### src/rtl/conv1d_pkg.sv
`default_nettype none
// ---------------------------------------------------------------------------
// conv1d_pkg : shared FSM state type and saturation / ReLU helpers.  Rev 1.0
// ---------------------------------------------------------------------------
package conv1d_pkg;

   typedef enum logic [1:0] {
      LOAD    = 2'd0,
      COMPUTE = 2'd1,
      OUT     = 2'd2
   } state_t;

   // Clamp a wide signed value into the signed range of a width-bit word.
   function automatic logic signed [63:0] sat_trunc(input logic signed [63:0] value,
                                                    input int width);
      logic signed [63:0] hi;
      logic signed [63:0] lo;
      hi = (64'sd1 <<< (width - 1)) - 64'sd1;
      lo = -(64'sd1 <<< (width - 1));
      if (value > hi)      return hi;
      else if (value < lo) return lo;
      else                 return value;
   endfunction

   function automatic logic signed [63:0] relu(input logic signed [63:0] value);
      return (value < 64'sd0) ? 64'sd0 : value;
   endfunction

endpackage
`default_nettype wire

### src/rtl/conv_mac_lane.sv
`default_nettype none
// ---------------------------------------------------------------------------
// conv_mac_lane : one saturating multiply-accumulate lane.  Rev 1.0
// ---------------------------------------------------------------------------
module conv_mac_lane
   import conv1d_pkg::*;
#(
   parameter int WIDTH = 16
) (
   input  logic                    clk,
   input  logic                    clr,
   input  logic                    en,
   input  logic signed [WIDTH-1:0] x,
   input  logic signed [WIDTH-1:0] f,
   output logic signed [WIDTH-1:0] acc
);

   logic signed [2*WIDTH-1:0] prod;
   logic signed [WIDTH-1:0]   prod_sat;
   logic signed [WIDTH:0]     sum;
   logic signed [WIDTH-1:0]   acc_q;

   // acc is the saturated running sum including this cycle's tap, so the
   // final tap can be captured by the parent on the same edge it lands.
   assign prod     = (2*WIDTH)'(x) * (2*WIDTH)'(f);
   assign prod_sat = WIDTH'(sat_trunc(64'(prod), WIDTH));
   assign sum      = (WIDTH+1)'(acc_q) + (WIDTH+1)'(prod_sat);
   assign acc      = WIDTH'(sat_trunc(64'(sum), WIDTH));

   always_ff @(posedge clk) begin
      if (clr)     acc_q <= '0;
      else if (en) acc_q <= acc;
   end

endmodule
`default_nettype wire

### src/rtl/conv1d_par_stream.sv
`default_nettype none
// ---------------------------------------------------------------------------
// conv1d_par_stream : streaming 1-D convolution with P parallel MAC lanes.
// Rev 1.0
// ---------------------------------------------------------------------------
module conv1d_par_stream
   import conv1d_pkg::*;
#(
   parameter  int WIDTH = 16,
   parameter  int LENX  = 16,
   parameter  int LENF  = 4,
   parameter  int P     = 2,
   parameter  int RELU  = 1,
   localparam int SIZE  = LENX - LENF + 1,
   localparam int ADDRX = $clog2(LENX),
   localparam int ADDRF = $clog2(LENF)
) (
   input  logic                    clk,
   input  logic                    reset,
   input  logic signed [WIDTH-1:0] s_data_in_x,
   input  logic                    s_valid_x,
   output logic                    s_ready_x,
   output logic [ADDRF-1:0]        f_addr,
   input  logic signed [WIDTH-1:0] f_data,
   output logic signed [WIDTH-1:0] m_data_out_y,
   output logic                    m_valid_y,
   input  logic                    m_ready_y
);

   localparam int BW = $clog2(LENX + P + LENF) + 1;
   localparam int TW = $clog2(LENF + 1);
   localparam logic [BW-1:0]    P_B      = BW'(P);
   localparam logic [BW-1:0]    SIZE_B   = BW'(SIZE);
   localparam logic [BW-1:0]    ONE_B    = BW'(1);
   localparam logic [TW-1:0]    LAST_TAP = TW'(LENF);
   localparam logic [ADDRX-1:0] LAST_X   = ADDRX'(LENX - 1);

   state_t state, state_next;

   logic signed [WIDTH-1:0] x_mem     [LENX];
   logic signed [WIDTH-1:0] out_reg   [P];
   logic signed [WIDTH-1:0] lane_sum  [P];
   logic signed [WIDTH-1:0] latch_val [P];
   logic signed [WIDTH-1:0] out_sel;
   logic [ADDRX-1:0]        wr_idx;
   logic [TW-1:0]           tap;
   logic [BW-1:0]           base, out_idx, remain, last_idx;
   logic [P-1:0]            active;
   logic                    x_fire, y_fire, last_y, wrap;
   logic                    lane_clr, lane_en;

   always_ff @(posedge clk) begin
      if (reset) state <= LOAD;
      else       state <= state_next;
   end

   always_comb begin
      state_next   = state;
      s_ready_x    = 1'b0;
      m_valid_y    = 1'b0;
      m_data_out_y = '0;
      case (state)
         LOAD: begin
            s_ready_x = !reset;
            if (s_valid_x && !reset && wr_idx == LAST_X) state_next = COMPUTE;
         end
         COMPUTE: begin
            if (tap == LAST_TAP) state_next = OUT;
         end
         OUT: begin
            m_valid_y    = !reset;
            m_data_out_y = reset ? '0 : out_sel;
            if (m_ready_y && last_y) state_next = wrap ? LOAD : COMPUTE;
         end
         default: state_next = LOAD;
      endcase
   end

   assign x_fire   = s_valid_x && s_ready_x;
   assign y_fire   = m_valid_y && m_ready_y;
   assign remain   = SIZE_B - base;
   assign last_idx = (remain < P_B) ? remain - ONE_B : P_B - ONE_B;
   assign last_y   = (out_idx == last_idx);
   assign wrap     = (base + P_B) >= SIZE_B;
   assign f_addr   = (reset || tap >= LAST_TAP) ? '0 : ADDRF'(tap);

   // Tap c is addressed in cycle c and its ROM word accumulates in cycle c+1.
   assign lane_en  = (state == COMPUTE) && (tap != '0);
   assign lane_clr = reset || ((state == COMPUTE) && (tap == LAST_TAP));

   for (genvar j = 0; j < P; j++) begin : g_lane
      logic [BW-1:0]           rd_idx;
      logic signed [WIDTH-1:0] x_sel;

      assign active[j] = (base + BW'(j)) < SIZE_B;

      always_comb begin
         rd_idx = base + BW'(j) + BW'(tap) - ONE_B;
         x_sel  = '0;
         for (int k = 0; k < LENX; k++) begin
            if (rd_idx == BW'(k)) x_sel = x_mem[k];
         end
      end

      conv_mac_lane #(.WIDTH(WIDTH)) u_lane (
         .clk (clk),
         .clr (lane_clr),
         .en  (lane_en && active[j]),
         .x   (x_sel),
         .f   (f_data),
         .acc (lane_sum[j])
      );

      assign latch_val[j] = !active[j] ? '0 :
                            (RELU != 0) ? WIDTH'(relu(64'(lane_sum[j]))) : lane_sum[j];
   end

   always_comb begin
      out_sel = '0;
      for (int k = 0; k < P; k++) begin
         if (out_idx == BW'(k)) out_sel = out_reg[k];
      end
   end

   always_ff @(posedge clk) begin
      if (reset) begin
         wr_idx  <= '0;
         tap     <= '0;
         base    <= '0;
         out_idx <= '0;
         for (int j = 0; j < P; j++) out_reg[j] <= '0;
      end else begin
         if (x_fire) begin
            x_mem[wr_idx] <= s_data_in_x;
            wr_idx        <= (wr_idx == LAST_X) ? '0 : wr_idx + ADDRX'(1);
         end
         if (state == COMPUTE) begin
            if (tap == LAST_TAP) begin
               tap <= '0;
               for (int j = 0; j < P; j++) out_reg[j] <= latch_val[j];
            end else begin
               tap <= tap + TW'(1);
            end
         end
         if (y_fire) begin
            if (last_y) begin
               out_idx <= '0;
               base    <= wrap ? '0 : base + P_B;
            end else begin
               out_idx <= out_idx + ONE_B;
            end
         end
      end
   end

endmodule
`default_nettype wire

### config.mk
export PLATFORM = ihp-sg13g2
export DESIGN_NAME = conv1d_par_stream
export DESIGN_NICKNAME = d
export VERILOG_FILES = /design/src/rtl/conv1d_pkg.sv /design/src/rtl/conv_mac_lane.sv /design/src/rtl/conv1d_par_stream.sv
export SDC_FILE = /design/constraint.sdc
export NUM_CORES = 2
export LEC_CHECK = 0
export BUFFER_PORTS_ARGS = -buffer_cell sg13g2_buf_2
export CAP_MARGIN = 20
export CORE_MARGIN = 24
export CORE_UTILIZATION = 41
export CTS_BUF_LIST = sg13g2_buf_8
export DETAILED_ROUTE_END_ITERATION = 6
export GPL_TIMING_DRIVEN = 0
export MAX_ROUTING_LAYER = Metal4
export PLACE_DENSITY = 0.65
export SLEW_MARGIN = 20
export SYNTH_ARGS = -nofsm -noshare
export SYNTH_HDL_FRONTEND = slang
export SYNTH_SLANG_ARGS = --single-unit
export TNS_END_PERCENT = 5
### constraint.sdc
create_clock -name clk -period 8.7 [get_ports clk]
set_input_delay 0.435 -clock clk [delete_from_list [all_inputs] [get_ports clk]]
set_output_delay 0.435 -clock clk [all_outputs]
set_load 0.02 [all_outputs]
==> results.toml <==
[critical_path]
critPathKind = "in -> reg"
worstSetupStartpointType = "primary input"
crit_path_frequent_cell = "buf_1"
reg2reg_to = "out_reg[0][24]$_SDFFCE_PP0P_"
slowest_delay_ps = 410
cp-end-kind = "flip-flop"
cp_slowest_cell = "a22oi_1"
path_buf_inv = 37
reg2reg_depth = 76
cp_top_family = "buffers and inverters"
r2r_start = "tap[1]$_SDFFE_PP0P_"
cp.arrival_ps = 9400
cp_max_fo = 8
critPathRequiredTime_ps = 8930
r2r_slack_ps = -360

[detailed_routing]
vias_per_cell = 7.18
wire_per_inst_um = 37.8
drc = 132
drtIter0Drc = 9855
via_count = 72600
finalWirelength_um = 382000
firstDrtPassIters = 7
ant_nets = 0

[synth]
synth-seq-cells = 336
synthTopCellsByCount = "nand2_1, o21ai_1, buf_1"
avgSynthCellArea_um2 = 12.0
synthFlopType = "dfrbpq_1"
yosysMostFrequentCell = "nand2_1"
synth.largest_area_cell = "dfrbpq_1"
synth_area_leaders = "dfrbpq_1, xnor2_1, o21ai_1"
synth.top_cell.area_share_pct = 15.7
synth_cell_types = 47
yosys_warnings = 1
synthCells = 8785
synth_area_mm2 = 0.105
yosysSeqAreaShare_pct = 15.7

[cts]
cts.path.max_buffers = 3
clk_pin_slew_ps = 30
clk_latency_ps = 350
cts_tree = "done"
cts-root-buf = "buf_8"
htreeDepth = 3
cts_buffers = 52
clock-sinks = 336

[sta]
layout_setup_ws_ps = -467
fmax_ghz = 0.109
fanout_violations = 0
finClkSkew_ps = 19.0
whs_ps = 282
rsz0062_at_grt = "true"
finalMaxSlewViolations = 0
post-route-period-util_pct = 105
worstMarginPinSlew_ps = 711
final-setup-viol-count = 60
slew_headroom_pct = 71.6
period_needed_ps = 9170
fin_tns_setup_ps = -14330
hold_violations = 0

[placement]
portBuffers = 21
pre_cts_ws_ps = -2920
place_inst = 9582
place_congestion = 0.834
dpl.hpwl_um = 310000

[run_status]
status = "finished, violations left"
violations = "DRC, setup timing"

[cells_and_area]
largest_reg_flops = 256
final_cells = 10100
nets = 10100
final_layout_size_suffix_gt1_share_pct = 11.7
areaGrowthSynthToFinish_pct = 12.8

[floorplanning]
start_util_pct = 41.3
core_region_area_mm2 = 0.254
die_y_um = 554
taps = 0
rows = 133
die_area_mm2 = 0.307
ios = 56
die_x_um = 554

[power]
leakage_nw = 9060
p_per_area_mw_per_mm2 = 143
irDropWorstVdd_uv = 21000
power_mw = 17.0

[worst_hold_path]
hp-start = "out_reg[0][13]$_SDFFCE_PP0P_"
worstHoldEndpoint = "out_reg[0][13]$_SDFFCE_PP0P_"
holdPathStages = 2
hold_class = "reg -> reg"

[global_routing]
grt_pass1_vias = 65200
grt_overflow_total = 0
grt_use_total_pct = 21.1
grt_max_degree = 9
grt_pass1_wl_um = 533000
antenna_found_initial = 5

[flow_run]
max_cap_viol_count = 0
==> final cells by class <==
class	instances	area (um2)
clock inverters	3	20.0
inverters	179	1000
flip-flops and latches	336	16500
diodes	5	27.2
multi-input cells	6883	74000
plain buffers	1370	14300
clock buffers	58	1370
repair buffers	933	8810
fillers	16000	136000
tie cells	337	2450
==> per-stage QoR <==
step / util (%) / cell area, um2
2_1_floorplan: - / 107000
3_3_place_gp: 42.3 / 108000
3_5_place_dp: 43.6 / 111000
4_1_cts: 45.7 / 116000
5_1_grt: 46.6 / 118000
6_report: 46.6 / 118000
==> where the power goes <==
part           switching [mW]  total (mW)  internal (mW)
Clock                   0.416       0.914          0.491
Sequential             0.0510        2.22           2.17
Combinational            7.85        13.8           5.99
==> per-layer routing <==
layer / vias to the layer above / routed length [um] / GRT usage, %
Metal5: - / 0 / -
Metal2: 33300 / 152000 / 35.2
Metal4: 0 / 62100 / 2.70
Metal1: 32400 / - / -
Metal3: 6906 / 168000 / 24.7
==> worst max-delay path by stage <==
stage	start	end	slack (ps)	cells past startpoint
after global placement	f_data[0]	out_reg[0][30]$_SDFFCE_PP0P_	-1690	44
after global routing	base[2]$_SDFFE_PP0P_	out_reg[0][24]$_SDFFCE_PP0P_	-760	82
after floorplan	tap[2]$_SDFFE_PP0P_	g_lane[1].u_lane.acc_q[7]$_SDFFE_PP0P_	2050	65
after CTS	tap[1]$_SDFFE_PP0P_	g_lane[1].u_lane.acc_q[9]$_SDFFE_PP0P_	1	66
after detailed placement	base[3]$_SDFFE_PP0P_	g_lane[1].u_lane.acc_q[9]$_SDFFE_PP0P_	-2920	69
final	f_data[6]	out_reg[0][24]$_SDFFCE_PP0P_	-470	68
==> placed cells by master, fill, tap and decap left out, types with 27 or more instances in the layout <==
master,netlist,layout
buf_8,111,228
and2_1,233,230
mux2_1,388,388
buf_16,14,29
inv_1,172,170
nor4_2,22,38
xnor2_1,728,728
nand2_2,11,27
buf_2,297,485
nor3_1,169,156
or3_1,78,78
nor4_1,68,52
dfrbpq_1,336,333
a21o_1,271,269
buf_1,813,1394
nor3_2,18,31
or2_1,134,134
and3_1,86,85
xor2_1,243,243
a21oi_1,622,598
nand2b_1,169,168
o21ai_1,854,854
nor2_1,587,581
and4_1,75,70
a22oi_1,272,272
tiehi,1,336
a21oi_2,26,50
a221oi_1,188,188
nand2_1,935,919
buf_4,150,225
nand3b_1,40,40
nand3_1,316,316
nor2b_1,110,107
nand4_1,177,177
==> cells by family (layout without fill, tap and decap cells) <==
kind of cell | Yosys count | count (layout) | synth area share (%)
XOR/XNOR | 971 | 971 | 13.4
buffers and inverters | 1564 | 2543 | 14.3
multiplexers | 393 | 393 | 6.85
AND/OR/NAND/NOR | 3284 | 3284 | 27.9
AO/OA/AOI/OAI | 2235 | 2235 | 21.8
other | 2 | 342 | 0.0138
flip-flops | 336 | 336 | 15.7
==> worst register-to-register path, delay by kind of cell (launching register included) <==
family | cells | stage delay (ps)
flip-flops | 1 | 190
buffers and inverters | 39 | 3950
XOR/XNOR | 4 | 510
multiplexers | 2 | 310
AND/OR/NAND/NOR | 8 | 850
AO/OA/AOI/OAI | 23 | 3110
==> timing repair <==
item | in CTS | in global routing
hold buffers | 0 | 0
endpoints found under the setup margin | 62 | 62
pin swaps | 193 | 244
resized for setup | 375 | 192
hold endpoints to repair | 0 | 0
setup buffers | 349 | 141
Note: power is estimated with default switching activity, not from simulation.
